## src/rtl/vga_pkg.sv

```systemverilog
// Shared types and default 640x480@60 timing for the VGA raster stage.
// Optional SYNC_ALIGN_EN delays sync/video_on by ALIGN_DLY pixel ticks.
package vga_pkg;

  typedef logic [9:0] coord_t;

  localparam int H_ACTIVE_D  = 640;
  localparam int H_FP_D      = 16;
  localparam int H_SYNC_D    = 96;
  localparam int H_BP_D      = 48;
  localparam int V_ACTIVE_D  = 480;
  localparam int V_FP_D      = 10;
  localparam int V_SYNC_D    = 2;
  localparam int V_BP_D      = 33;
  localparam int DIV_D       = 2;
  localparam int ALIGN_DLY_D = 2;

  localparam int H_TOTAL  = H_ACTIVE_D + H_FP_D + H_SYNC_D + H_BP_D;
  localparam int V_TOTAL  = V_ACTIVE_D + V_FP_D + V_SYNC_D + V_BP_D;
  localparam int HS_START = H_ACTIVE_D + H_FP_D;
  localparam int HS_END   = HS_START + H_SYNC_D;
  localparam int VS_START = V_ACTIVE_D + V_FP_D;
  localparam int VS_END   = VS_START + V_SYNC_D;

  function automatic logic in_win(
    input coord_t val,
    input coord_t lo,
    input coord_t hi
  );
    return (val >= lo) && (val < hi);
  endfunction

endpackage

```

## src/rtl/sync_edge_det.sv

```systemverilog
// Two-flop synchronizer for an asynchronous input followed by a
// registered one-clock rising-edge pulse.
module sync_edge_det (
  input  logic clk,
  input  logic rst_n,
  input  logic d,
  output logic rise
);

  logic meta;
  logic sync;
  logic prev;

  always_ff @(posedge clk or negedge rst_n) begin
    if (!rst_n) begin
      meta <= 1'b0;
      sync <= 1'b0;
      prev <= 1'b0;
      rise <= 1'b0;
    end else begin
      meta <= d;
      sync <= meta;
      prev <= sync;
      rise <= sync & ~prev;
    end
  end

endmodule

```

## src/rtl/vga_scan_gen.sv

```systemverilog
// VGA raster generator: pixel divider, h/v counters, sync decode and
// frame-synchronous image select. SYNC_ALIGN_EN adds sync/video delay.
module vga_scan_gen
  import vga_pkg::*;
#(
  parameter int H_ACTIVE = H_ACTIVE_D,
  parameter int H_FP     = H_FP_D,
  parameter int H_SYNC   = H_SYNC_D,
  parameter int H_BP     = H_BP_D,
  parameter int V_ACTIVE = V_ACTIVE_D,
  parameter int V_FP     = V_FP_D,
  parameter int V_SYNC   = V_SYNC_D,
  parameter int V_BP     = V_BP_D,
  parameter int DIV      = DIV_D
`ifdef SYNC_ALIGN_EN
  ,
  parameter int ALIGN_DLY = ALIGN_DLY_D
`endif
) (
  input  logic   clk,
  input  logic   rst_n,
  input  logic   chg_req,
  output logic   pix_tick,
  output coord_t pos_x,
  output coord_t pos_y,
  output logic   CHG_IMG,
  output logic   hsync,
  output logic   vsync,
  output logic   video_on,
  output logic   frame_start
);

  localparam int DW = (DIV > 1) ? $clog2(DIV) : 1;
  localparam logic [DW-1:0] DIV_LAST = DW'(DIV - 1);

  localparam coord_t H_LAST = coord_t'(H_ACTIVE + H_FP + H_SYNC + H_BP - 1);
  localparam coord_t V_LAST = coord_t'(V_ACTIVE + V_FP + V_SYNC + V_BP - 1);
  localparam coord_t H_ACT  = coord_t'(H_ACTIVE);
  localparam coord_t V_ACT  = coord_t'(V_ACTIVE);
  localparam coord_t HS_BEG = coord_t'(H_ACTIVE + H_FP);
  localparam coord_t HS_FIN = coord_t'(H_ACTIVE + H_FP + H_SYNC);
  localparam coord_t VS_BEG = coord_t'(V_ACTIVE + V_FP);
  localparam coord_t VS_FIN = coord_t'(V_ACTIVE + V_FP + V_SYNC);

  logic [DW-1:0] div_cnt;
  logic [DW-1:0] div_nxt;
  coord_t        h_cnt;
  coord_t        v_cnt;
  coord_t        h_nxt;
  coord_t        v_nxt;
  logic          wrap;
  logic          hs_nxt;
  logic          vs_nxt;
  logic          vo_nxt;
  logic          hs_r;
  logic          vs_r;
  logic          vo_r;
  logic          chg_rise;
  logic          pending;

  always_comb begin
    div_nxt = (div_cnt == DIV_LAST) ? '0 : div_cnt + 1'b1;
  end

  always_comb begin
    h_nxt = h_cnt;
    v_nxt = v_cnt;
    wrap  = 1'b0;
    if (pix_tick) begin
      if (h_cnt == H_LAST) begin
        h_nxt = '0;
        if (v_cnt == V_LAST) begin
          v_nxt = '0;
          wrap  = 1'b1;
        end else begin
          v_nxt = v_cnt + 1'b1;
        end
      end else begin
        h_nxt = h_cnt + 1'b1;
      end
    end
  end

  // Decode from next counts so registered outputs line up with h_cnt/v_cnt
  always_comb begin
    hs_nxt = ~in_win(h_nxt, HS_BEG, HS_FIN);
    vs_nxt = ~in_win(v_nxt, VS_BEG, VS_FIN);
    vo_nxt = (h_nxt < H_ACT) && (v_nxt < V_ACT);
  end

  always_ff @(posedge clk or negedge rst_n) begin
    if (!rst_n) begin
      div_cnt     <= '0;
      pix_tick    <= 1'b0;
      h_cnt       <= '0;
      v_cnt       <= '0;
      pos_x       <= '0;
      pos_y       <= '0;
      hs_r        <= 1'b1;
      vs_r        <= 1'b1;
      vo_r        <= 1'b1;
      frame_start <= 1'b0;
    end else begin
      div_cnt     <= div_nxt;
      pix_tick    <= (div_nxt == DIV_LAST);
      h_cnt       <= h_nxt;
      v_cnt       <= v_nxt;
      pos_x       <= vo_nxt ? h_nxt : '0;
      pos_y       <= vo_nxt ? v_nxt : '0;
      hs_r        <= hs_nxt;
      vs_r        <= vs_nxt;
      vo_r        <= vo_nxt;
      frame_start <= wrap;
    end
  end

  sync_edge_det u_chg_sync (
    .clk   (clk),
    .rst_n (rst_n),
    .d     (chg_req),
    .rise  (chg_rise)
  );

  // A request landing on the swap itself stays queued for the next frame
  always_ff @(posedge clk or negedge rst_n) begin
    if (!rst_n) begin
      CHG_IMG <= 1'b0;
      pending <= 1'b0;
    end else if (wrap && pending) begin
      CHG_IMG <= ~CHG_IMG;
      pending <= chg_rise;
    end else if (chg_rise) begin
      pending <= 1'b1;
    end
  end

`ifdef SYNC_ALIGN_EN
  logic [ALIGN_DLY-1:0] hs_pipe;
  logic [ALIGN_DLY-1:0] vs_pipe;
  logic [ALIGN_DLY-1:0] vo_pipe;

  always_ff @(posedge clk or negedge rst_n) begin
    if (!rst_n) begin
      hs_pipe <= '1;
      vs_pipe <= '1;
      vo_pipe <= '0;
    end else if (pix_tick) begin
      hs_pipe[0] <= hs_r;
      vs_pipe[0] <= vs_r;
      vo_pipe[0] <= vo_r;
      for (int i = 1; i < ALIGN_DLY; i++) begin
        hs_pipe[i] <= hs_pipe[i-1];
        vs_pipe[i] <= vs_pipe[i-1];
        vo_pipe[i] <= vo_pipe[i-1];
      end
    end
  end

  assign hsync    = hs_pipe[ALIGN_DLY-1];
  assign vsync    = vs_pipe[ALIGN_DLY-1];
  assign video_on = vo_pipe[ALIGN_DLY-1];
`else
  assign hsync    = hs_r;
  assign vsync    = vs_r;
  assign video_on = vo_r;
`endif

endmodule

```

## config.mk

```make
export PLATFORM = asap7
export DESIGN_NAME = vga_scan_gen
export DESIGN_NICKNAME = d
export VERILOG_FILES = /design/src/rtl/vga_pkg.sv /design/src/rtl/sync_edge_det.sv /design/src/rtl/vga_scan_gen.sv
export SDC_FILE = /design/constraint.sdc
export NUM_CORES = 1
export LEC_CHECK = 0
export BUFFER_PORTS_ARGS = -buffer_cell BUFx2_ASAP7_75t_R
export CORE_MARGIN = 1.2
export CORE_UTILIZATION = 55
export CORNER = BC
export CTS_CLUSTER_DIAMETER = 20
export DETAILED_ROUTE_END_ITERATION = 7
export MAX_ROUTING_LAYER = M5
export PLACE_DENSITY_LB_ADDON = 0.2
export SYNTH_ARGS = -nofsm -noshare
export SYNTH_HDL_FRONTEND = slang
export SYNTH_SLANG_ARGS = --single-unit
```

## constraint.sdc

```tcl
# times in ps, capacitances in fF
create_clock -name clk -period 630 [get_ports clk]
set_clock_uncertainty 15 [all_clocks]
set_input_delay 189 -clock clk [delete_from_list [all_inputs] [get_ports clk]]
set_output_delay 189 -clock clk [all_outputs]
set_load 2 [all_outputs]
```

==> results_dict.tcl, run 1 <==
set metrics [dict create \
    chipHeight_um 10.2 \
    io_pins 29 \
    cts.repair_timing.setup_buffer_count 0 \
    initial_utilization 0.576 \
    totalPowerFinal_uw 146 \
    synth-seq-cells 50 \
    cellLeakagePower_nw 19.6 \
    timing.critical_path.from_type "flop" \
    antenna_violating_nets_post_route 0 \
    hold_viol_final 0 \
    required_ps 642 \
    ir_worst_vdd_uv 1120 \
    drc 0 \
    place_area_um2 38.7 \
    rsz0062_at_grt "false" \
    post_synth.cell_area_avg_um2 0.168 \
    cts.hold.buffers_added 0 \
    design_area_um2 39.6 \
    synth_top_area_frac 0.560 \
    grt_pass1_wl_um 779 \
    largest_net_degree_at_the_start_of_global_routing 51 \
    tritoncts_clock_tree "built" \
    setup_viol 0 \
    drt-total-wl_um 465 \
    detailedPlace.worstSlack_ps 277 \
    port-buffer-count 27 \
    grt_total_ovfl 0 \
    synth_warnings 1 \
    cts.sinks 50 \
    clk-insertion-delay-late_ps 41 \
    cts_root_buf "BUFx2_ASAP7_75t_R" \
    drt_pass1_iterations 3 \
    final_core_utilization 0.673 \
    cp_max_fanout 20 \
    portion_of_the_clock_cycle_consumed_by_the_worst_path_in_the_final_layout 0.569 \
    worst_slew_margin_rel 0.265 \
    path_type_of_the_worst_min_delay_path "flop to flop" \
    routed-via-count 1854 \
    clock_pin_slew_on_the_worst_setup_and_hold_paths_ps 30 \
    cts_made_buffers 5 \
    row_count 28 \
    final-max-slew-violation-count 0 \
    synthDistinctLibCells 30 \
    worst_pin_slew_ps 235 \
    drive_gt1_frac 0.314 \
    fin_crit_ps 359 \
    power_per_unit_of_standard_cell_area_nw_per_um2 3690 \
    cts_buffer_depth 2 \
    syn_area_um2 33.8 \
    wl_per_cell_um 1.40 \
    run_status "finished, final reports clean" \
    first_iter_violations 56 \
    seq_area_frac_synth 0.560 \
    worstSetupPathType "flop to flop" \
    cap_viol_max_count 0 \
    grt_pass1_vias 1751 \
    post-dp-hpwl_um 353 \
    final_weighted_congestion_of_routability_driven_global_placement 0.575 \
    synth.area.top_cells "DFFASRHQNx1_ASAP7_75t_R (56%), AND2x4_ASAP7_75t_R (8.2%), INVx1_ASAP7_75t_R (4.7%)" \
    worstPathArrival_ps 371 \
    crit_end_category "flop" \
    vias_per_cell 5.57 \
    postLayoutSetupSlackWorst_ps 271 \
    max_freq_mhz 2790 \
    layout.nets 279 \
    cts.repair.resized 0 \
    grt_resource_usage_total 0.0772 \
    synth.largest_area_cell "DFFASRHQNx1_ASAP7_75t_R" \
    floorplan.die_area_um2 105 \
    postSynthCellCount 201 \
    antenna_cells_inserted 0 \
    area_growth_pct 16.9 \
    fin_tns_setup_ps 0 \
    die_w_um 10.2 \
    cts_max_level 2 \
    core_um2 58.8 \
]
==> flip-flops by register name, summed over array words and instances (netlist names) <==
name	flops
CHG_IMG	1
div_cnt	1
frame_start	1
h_cnt	10
hsync	1
pending	1
pos_x	10
pos_y	9
u_chg_sync.meta	1
u_chg_sync.prev	1
u_chg_sync.rise	1
u_chg_sync.sync	1
v_cnt	10
video_on	1
vsync	1
==> critical path: stages (launching register included) <==
cell and delay, ps:
DFFASRHQNx1_ASAP7_75t_R 61, OR5x2_ASAP7_75t_R 49, NOR2x1_ASAP7_75t_R 31, NAND3x2_ASAP7_75t_R 17
OA211x2_ASAP7_75t_R 36, AOI211x1_ASAP7_75t_R 98, AND2x4_ASAP7_75t_R 31
==> kinds of logic (layout without fill, tap and decap cells) <==
| logic type | after synthesis | in the layout | synth area share |
|---|---|---|---|
| xor+xnor | 13 | 13 | 0.0616 |
| compound gates | 10 | 10 | 0.0379 |
| buf+inv | 44 | 71 | 0.0724 |
| flops | 50 | 50 | 0.560 |
| simple gates | 82 | 82 | 0.265 |
| other cells | 2 | 51 | 0.00259 |
==> Yosys cell counts, drive strengths merged <==
library cell,number
AO31,1
OR5,4
AND2,26
AND3,8
TIEHI,1
OR4,6
XNOR2,7
OAI21,3
TIELO,1
AND4,2
XOR2,6
BUF,8
DFFASRHQN,50
NAND3,1
AO21,3
INV,36
AND5,4
OR2,7
OA211,1
AOI22,1
OR3,7
NOR3,1
NAND2,7
AOI211,1
NOR2,9
==> path summary, 6_finish.rpt <==
check	start	to	slack (ps)	depth (start not counted)
max	div_cnt$_DFF_PN0_	pos_x[5]$_DFF_PN0_	271	6
min in group asynchronous	rst_n	pos_x[6]$_DFF_PN0_	160	1
min reg2reg	u_chg_sync.sync$_DFF_PN0_	u_chg_sync.prev$_DFF_PN0_	16	1
max reg2reg	div_cnt$_DFF_PN0_	pos_x[5]$_DFF_PN0_	271	6
min	u_chg_sync.sync$_DFF_PN0_	u_chg_sync.prev$_DFF_PN0_	16	1
max in group asynchronous	rst_n	vsync$_DFF_PN1_	376	1
==> cells in the final DEF, fill, tap and decap left out, types with 7 or more instances in the layout <==
cell type	count
OR2x2_ASAP7_75t_R	7
AND3x1_ASAP7_75t_R	7
XNOR2x2_ASAP7_75t_R	7
INVx1_ASAP7_75t_R	36
NAND2x1_ASAP7_75t_R	7
AND2x4_ASAP7_75t_R	19
BUFx2_ASAP7_75t_R	33
TIEHIx1_ASAP7_75t_R	50
AND2x2_ASAP7_75t_R	7
DFFASRHQNx1_ASAP7_75t_R	50
NOR2x1_ASAP7_75t_R	9
==> report_power, final <==
group | total [mW] | internal (mW) | switching (mW)
clock network | 0.0663 | 0.0307 | 0.0356
registers | 0.0739 | 0.0737 | 0.000177
logic | 0.00573 | 0.000367 | 0.00535
==> cell type report <==
cell class                 count  area (um^2)
timing repair buffer          27         1.97
tap                           56         1.63
sequential                    50         19.0
inverter                      36         1.57
fill                         321         19.2
tie                           51         2.23
multi-input combinational    105         12.3
clock buffer                   8        0.846
==> layer usage <==
layer / GRT usage / wire [um] / vias up
M4: 0.0207 / 30 / 20
M5: 0.0232 / 19 / 0
M2: 0.129 / 179 / 1036
M1: - / - / 725
M6: - / 0 / 0
M3: 0.118 / 235 / 73
M7: - / 0 / -
==> stage by stage <==
step	instances	hold slack, ps
finish	333	15.5
floorplan	250	15.8
detailed placement	325	16.9
global route	333	15.3
CTS	333	15.6
global placement	325	16.5
No activity file was read; power rests on OpenSTA's default activity.
==> inputs of run 2 (changes only) <==
--- a/config.mk
+++ b/config.mk
@@ -5,6 +5,7 @@
 export SDC_FILE = /design/constraint.sdc
 export NUM_CORES = 1
 export LEC_CHECK = 0
+export ABC_AREA = 1
 export BUFFER_PORTS_ARGS = -buffer_cell BUFx2_ASAP7_75t_R
 export CORE_MARGIN = 1.2
 export CORE_UTILIZATION = 55
==> constraint.sdc (replaced) <==
# times in ps, capacitances in fF
create_clock -name clk -period 350 [get_ports clk]
set_clock_uncertainty 15 [all_clocks]
set_input_delay 105 -clock clk [delete_from_list [all_inputs] [get_ports clk]]
set_output_delay 105 -clock clk [all_outputs]
set_load 2 [all_outputs]
==> run 2 against run 1 <==
Worst hold slack got worse by 0.21 ps. Sequential power rose by 80%. Clock-buffer cell count is the same. Global-route usage up 0.72 points. Die area up 21%. Largest cell class is now multi-input combinational cells. Power up 81%. First-iteration DRC count grew 1.8%. Area after synthesis grew 28%. Final cell count is 27% higher. Core utilization shrank 1.9 points.
==> results_dict.tcl, run 2 <==
set metrics [dict create \
    cts_root_buf "BUFx2_ASAP7_75t_R" \
    worst_pin_slew_ps 101 \
    vias_per_cell 5.53 \
    hold_viol_final 0 \
    worstSetupPathDepth 10 \
    drc 0 \
    cp_max_fanout 8 \
    cts.repair_timing.setup_buffer_count 0 \
    final_weighted_congestion_of_routability_driven_global_placement 0.630 \
    fill_cells 433 \
    cts_made_buffers 5 \
    mostFrequentLayoutCells "INVx1_ASAP7_75t_R (66), DFFASRHQNx1_ASAP7_75t_R (50), TIEHIx1_ASAP7_75t_R (50), BUFx2_ASAP7_75t_R (33), NOR2x1_ASAP7_75t_R (30)" \
    post-dp-hpwl_um 505 \
    die_w_um 11.3 \
    cts.hold.buffers_added 0 \
    synth-seq-cells 50 \
    grt_resource_usage_total 0.0843 \
    core_um2 76.0 \
    io_pins 29 \
    layout.nets 361 \
    grt_total_ovfl 0 \
    setup_viol 0 \
    floorplan.die_area_um2 127 \
    seq_area_frac_synth 0.437 \
    drt-total-wl_um 615 \
    cts_max_level 2 \
    synth.largest_area_cell "DFFASRHQNx1_ASAP7_75t_R" \
    layout_commonest_cell "INVx1_ASAP7_75t_R" \
    run_status "finished, final reports clean" \
    grt_pass1_wl_um 1040 \
    clock_pin_slew_on_the_worst_setup_and_hold_paths_ps 33 \
    ff2ff_setup_slack_ps 48 \
    drt_pass1_iterations 3 \
    wl_per_cell_um 1.45 \
    cts_buffer_depth 2 \
    worstPathArrival_ps 315 \
    hp-start "u_chg_sync.sync$_DFF_PN0_" \
    synth.area.top_cells "DFFASRHQNx1_ASAP7_75t_R (44%), NOR3x2_ASAP7_75t_R (12%), INVx1_ASAP7_75t_R (6.7%)" \
    path_common_cell "NOR2x2_ASAP7_75t_R" \
    whs_path_depth 1 \
    portion_of_the_clock_cycle_consumed_by_the_worst_path_in_the_final_layout 0.862 \
    ir_worst_vdd_uv 2170 \
    synth_most_common_cell "INVx1_ASAP7_75t_R" \
    required_ps 363 \
    grt_pass1_vias 2244 \
    routed-via-count 2340 \
    antenna_cells_inserted 0 \
    reg2reg_depth 10 \
    synth_ff_type "DFFASRHQNx1_ASAP7_75t_R" \
    area_growth_pct 14.7 \
    crit_path_start "div_cnt$_DFF_PN0_" \
    rsz0062_at_grt "false" \
    cellLeakagePower_nw 23.6 \
    synth_top_area_frac 0.437 \
    timing.critical_path.from_type "flop" \
    synth_warnings 1 \
    drive_gt1_frac 0.262 \
    largest_net_degree_at_the_start_of_global_routing 31 \
    post-place-cells 415 \
    port-buffer-count 27 \
    fin_tns_setup_ps 0 \
    path_delay_family "simple AND/OR/NAND/NOR gates" \
    clk-insertion-delay-late_ps 42 \
    chipHeight_um 11.3 \
    worst_slew_margin_rel 0.686 \
    first_iter_violations 57 \
    final_cells 423 \
    cap_viol_max_count 0 \
    final_core_utilization 0.654 \
    cts.repair.resized 0 \
    critical_path.reg2reg.startpoint "div_cnt$_DFF_PN0_" \
    cts.sinks 50 \
    antenna_violating_nets_post_route 0 \
    synthDistinctLibCells 32 \
    postSynthCellCount 277 \
    initial_utilization 0.570 \
    crit_end_category "flop" \
    tritoncts_clock_tree "built" \
    syn_area_um2 43.4 \
    max_freq_mhz 3320 \
    timing.critical_path.buf_inv 1 \
    synth-async-reset-ratio 1.00 \
    path_type_of_the_worst_min_delay_path "flop to flop" \
    fin_crit_ps 302 \
    worstSetupPathType "flop to flop" \
    post_synth.cell_area_avg_um2 0.157 \
    final-max-slew-violation-count 0 \
    largest_registers "h_cnt (10), pos_x (10), v_cnt (10)" \
    cp_slowest_cell "DFFASRHQNx1_ASAP7_75t_R" \
    slowest_delay_ps 64 \
    worstPathCellList "NOR2x2, NAND2x2, NOR2x2, NAND2x2, OAI21x1, AND2x6, NAND2x1, NOR2x2, BUFx6f, NAND3x2" \
    ys_top_cells_by_count "INVx1_ASAP7_75t_R (66), DFFASRHQNx1_ASAP7_75t_R (50), NOR2x1_ASAP7_75t_R (30)" \
    row_count 32 \
    power_per_unit_of_standard_cell_area_nw_per_um2 5310 \
]
-- run 2: cell types whose count changed in the layout (fill, tap and decap cells not counted), sizes merged, moves of 6 or more --
cell,delta
XNOR2,-6
NAND2,+25
OR2,-6
NOR2,+30
AND2,-22
BUF,+6
INV,+33
OAI21,+11
NOR3,+21
NAND3,+10
OR3,-6
-- run 2: layout make-up --
type | count | area, um^2 | area share
Timing Repair Buffer | 33 | 2.61 | 0.0525
Sequential cell | 50 | 19.0 | 0.381
Tie cell | 51 | 2.23 | 0.0448
Multi-Input combinational cell | 148 | 20.2 | 0.405
Inverter | 69 | 3.08 | 0.0618
Clock buffer | 8 | 0.846 | 0.0170
Tap cell | 64 | 1.87 | 0.0375
-- run 2: per-layer routing --
metal / track usage / vias up / wire length (um)
M1: - / 908 / -
M2: 0.150 / 1333 / 235
M3: 0.128 / 79 / 315
M4: 0.0157 / 20 / 39
M5: 0.0230 / 0 / 24
M6: - / 0 / 0
M7: - / - / 0
-- run 2: through the flow --
step                hold slack (ps)  setup WS [ps]  total power, mW  cell area [um^2]
finish                         15.3           48.4            0.264              49.7
global route                   15.7           34.7            0.274              49.7
CTS                            15.5           49.9            0.267              49.7
detailed placement             18.7           55.6            0.148              48.9
global placement               18.1           58.9            0.148              48.9
floorplan                      15.8           97.8            0.143              45.5
-- run 2: cell families (layout without fill, tap and decap cells) --
group                  count (synthesis)  in the layout  synth area share
XOR/XNOR                               9              9            0.0333
buffers and inverters                 77            110            0.0961
AO/OA/AOI/OAI                         23             23            0.0598
AND/OR/NAND/NOR                      116            116             0.372
other                                  2             51           0.00202
flip-flops                            50             50             0.437
-- run 2: path summary, 6_finish.rpt --
kind / to
max in group asynchronous: v_cnt[7]$_DFF_PN0_
max: vsync$_DFF_PN1_
min in group asynchronous: div_cnt$_DFF_PN0_
max reg2reg: vsync$_DFF_PN1_
min reg2reg: u_chg_sync.prev$_DFF_PN0_
min: u_chg_sync.prev$_DFF_PN0_
-- run 2: where the power goes --
part	switching, mW	leakage, nW	internal (mW)
Combinational	0.00990	17.6	0.00126
Clock	0.0645	0.641	0.0553
Sequential	0.000312	5.33	0.133
Total	0.0747	23.6	0.189
==> inputs of run 3 (changes only) <==
--- a/config.mk
+++ b/config.mk
@@ -7,13 +7,14 @@
 export LEC_CHECK = 0
 export ABC_AREA = 1
 export BUFFER_PORTS_ARGS = -buffer_cell BUFx2_ASAP7_75t_R
+export CAP_MARGIN = 20
 export CORE_MARGIN = 1.2
 export CORE_UTILIZATION = 55
 export CORNER = BC
 export CTS_CLUSTER_DIAMETER = 20
 export DETAILED_ROUTE_END_ITERATION = 7
 export MAX_ROUTING_LAYER = M5
-export PLACE_DENSITY_LB_ADDON = 0.2
+export PLACE_DENSITY = 0.76
 export SYNTH_ARGS = -nofsm -noshare
 export SYNTH_HDL_FRONTEND = slang
 export SYNTH_SLANG_ARGS = --single-unit
==> run 3 against run 2 <==
Critical path depth unchanged. Worst setup slack better by 10 ps. Combinational power about the same. Wire length up 3.4%. Largest power group unchanged. Highest routed layer unchanged.
==> results_dict.tcl, run 3 (same netlist as run 2, synthesis figures left out) <==
set metrics [dict create \
    run_status "finished, final reports clean" \
    worst_pin_slew_ps 99.8 \
    final_weighted_congestion_of_routability_driven_global_placement 0.618 \
    power_per_unit_of_standard_cell_area_nw_per_um2 4860 \
    worstPathCellList "NOR2x2, NAND2x2, NOR2x2, NAND2x2, OAI21x1, AND2x6, NAND2x1, NOR2x2, BUFx3, NAND3x2" \
    antenna_cells_inserted 0 \
    grt_pass1_wl_um 1100 \
    timing.critical_path.from_type "flop" \
    worst_slew_margin_rel 0.688 \
    cap_viol_max_count 0 \
    layout_commonest_cell "INVx1_ASAP7_75t_R" \
    vias_per_cell 5.61 \
    first_iter_violations 65 \
    hold_viol_final 0 \
    cts.repair.resized 0 \
    cp_max_fanout 12 \
    grt_total_ovfl 0 \
    worstSetupPathType "flop to flop" \
    cts_made_buffers 5 \
    place_area_um2 48.8 \
    area_growth_pct 13.6 \
    tritoncts_clock_tree "built" \
    cp_slowest_cell "DFFASRHQNx1_ASAP7_75t_R" \
    routed-via-count 2356 \
    slowest_delay_ps 65 \
    floorplan.die_area_um2 127 \
    die_w_um 11.3 \
    fin_tns_setup_ps 0 \
    layout.nets 360 \
    cellLeakagePower_nw 23.1 \
    drt-total-wl_um 636 \
    ir_worst_vdd_uv 1850 \
    path_delay_family "simple AND/OR/NAND/NOR gates" \
    fin_crit_ps 291 \
    grt_pass1_vias 2326 \
    totalPowerFinal_uw 240 \
    initial_utilization 0.570 \
    required_ps 363 \
    whs_path_depth 1 \
    chipHeight_um 11.3 \
    largest_registers "h_cnt (10), pos_x (10), v_cnt (10)" \
    drive_gt1_frac 0.256 \
    antenna_violating_nets_post_route 0 \
    largest_net_degree_at_the_start_of_global_routing 30 \
    cts_max_level 2 \
    hp-start "u_chg_sync.meta$_DFF_PN0_" \
    drc 0 \
    final-max-slew-violation-count 0 \
    core_um2 76.0 \
    wl_per_cell_um 1.51 \
    timing.critical_path.buf_inv 1 \
    hold_path_end "u_chg_sync.sync$_DFF_PN0_" \
    drt_pass1_iterations 3 \
    cts.repair_timing.setup_buffer_count 0 \
    cts_root_buf "BUFx2_ASAP7_75t_R" \
    worstPathArrival_ps 304 \
    cts.sinks 50 \
    clock_pin_slew_on_the_worst_setup_and_hold_paths_ps 30 \
    port-buffer-count 27 \
    regToRegEndpoint "vsync$_DFF_PN1_" \
    crit_end_category "flop" \
    fill_cells 401 \
    io_pins 29 \
    rsz0062_at_grt "false" \
    critical_path.reg2reg.startpoint "div_cnt$_DFF_PN0_" \
    portion_of_the_clock_cycle_consumed_by_the_worst_path_in_the_final_layout 0.832 \
    max_freq_mhz 3430 \
    clk-insertion-delay-late_ps 41 \
    cts_buffer_depth 2 \
    post-place-cells 414 \
    reg2reg_depth 10 \
    path_common_cell "NOR2x2_ASAP7_75t_R" \
    post-dp-hpwl_um 504 \
    final_cells 420 \
    mostFrequentLayoutCells "INVx1_ASAP7_75t_R (66), DFFASRHQNx1_ASAP7_75t_R (50), TIEHIx1_ASAP7_75t_R (50), BUFx2_ASAP7_75t_R (32), NOR2x1_ASAP7_75t_R (30)" \
    cts.hold.buffers_added 0 \
    path_type_of_the_worst_min_delay_path "flop to flop" \
    grt_resource_usage_total 0.0878 \
    row_count 32 \
    setup_viol 0 \
    design_area_um2 49.3 \
    ff2ff_setup_slack_ps 59 \
    worstSetupPathDepth 10 \
]
-- run 3: cell count changes in the layout (fill, tap and decap cells not counted), sizes merged --
cell	previous run	this run
BUF	41	38
-- run 3: report_power, final --
group | leakage [nW] | internal, mW | switching (mW)
clock | 0.370 | 0.0324 | 0.0631
combinational | 17.4 | 0.00125 | 0.00991
sequential | 5.33 | 0.133 | 0.000369
-- run 3: how the worst max path moves through the flow --
stage | from | endpoint | slack, ps
floorplan | h_cnt[3]$_DFF_PN0_ | pos_y[0]$_DFF_PN0_ | 98
global placement | div_cnt$_DFF_PN0_ | vsync$_DFF_PN1_ | 70
detailed placement | div_cnt$_DFF_PN0_ | vsync$_DFF_PN1_ | 66
CTS | div_cnt$_DFF_PN0_ | vsync$_DFF_PN1_ | 61
global route | div_cnt$_DFF_PN0_ | vsync$_DFF_PN1_ | 48
finish | div_cnt$_DFF_PN0_ | vsync$_DFF_PN1_ | 59
-- run 3: per-stage QoR --
stage	hold WS, ps	utilization	setup slack [ps]
after CTS	17.5	0.648	60.8
after global routing	18.6	0.648	47.6
after detailed placement	17.2	0.641	66.1
after global placement	16.4	0.641	69.6
after floorplan	15.8	-	97.8
final	17.1	0.648	58.8
-- run 3: final cells by class --
class	count	area, um^2	area share
tap	64	1.87	0.0379
clock buffer	6	0.539	0.0109
inverter	69	3.08	0.0624
sequential	50	19.0	0.385
tie	51	2.23	0.0453
timing repair buffer	32	2.46	0.0500
multi-input combinational	148	20.2	0.409
-- run 3: metal layers --
layer | wire, um | up-vias | global-route usage | share of wire
M1 | - | 906 | - | -
M2 | 255 | 1339 | 0.159 | 0.40
M3 | 321 | 88 | 0.134 | 0.50
M4 | 39 | 23 | 0.0154 | 0.061
M5 | 19 | 0 | 0.0200 | 0.030
M6 | 0 | 0 | - | 0
M7 | 0 | - | - | 0
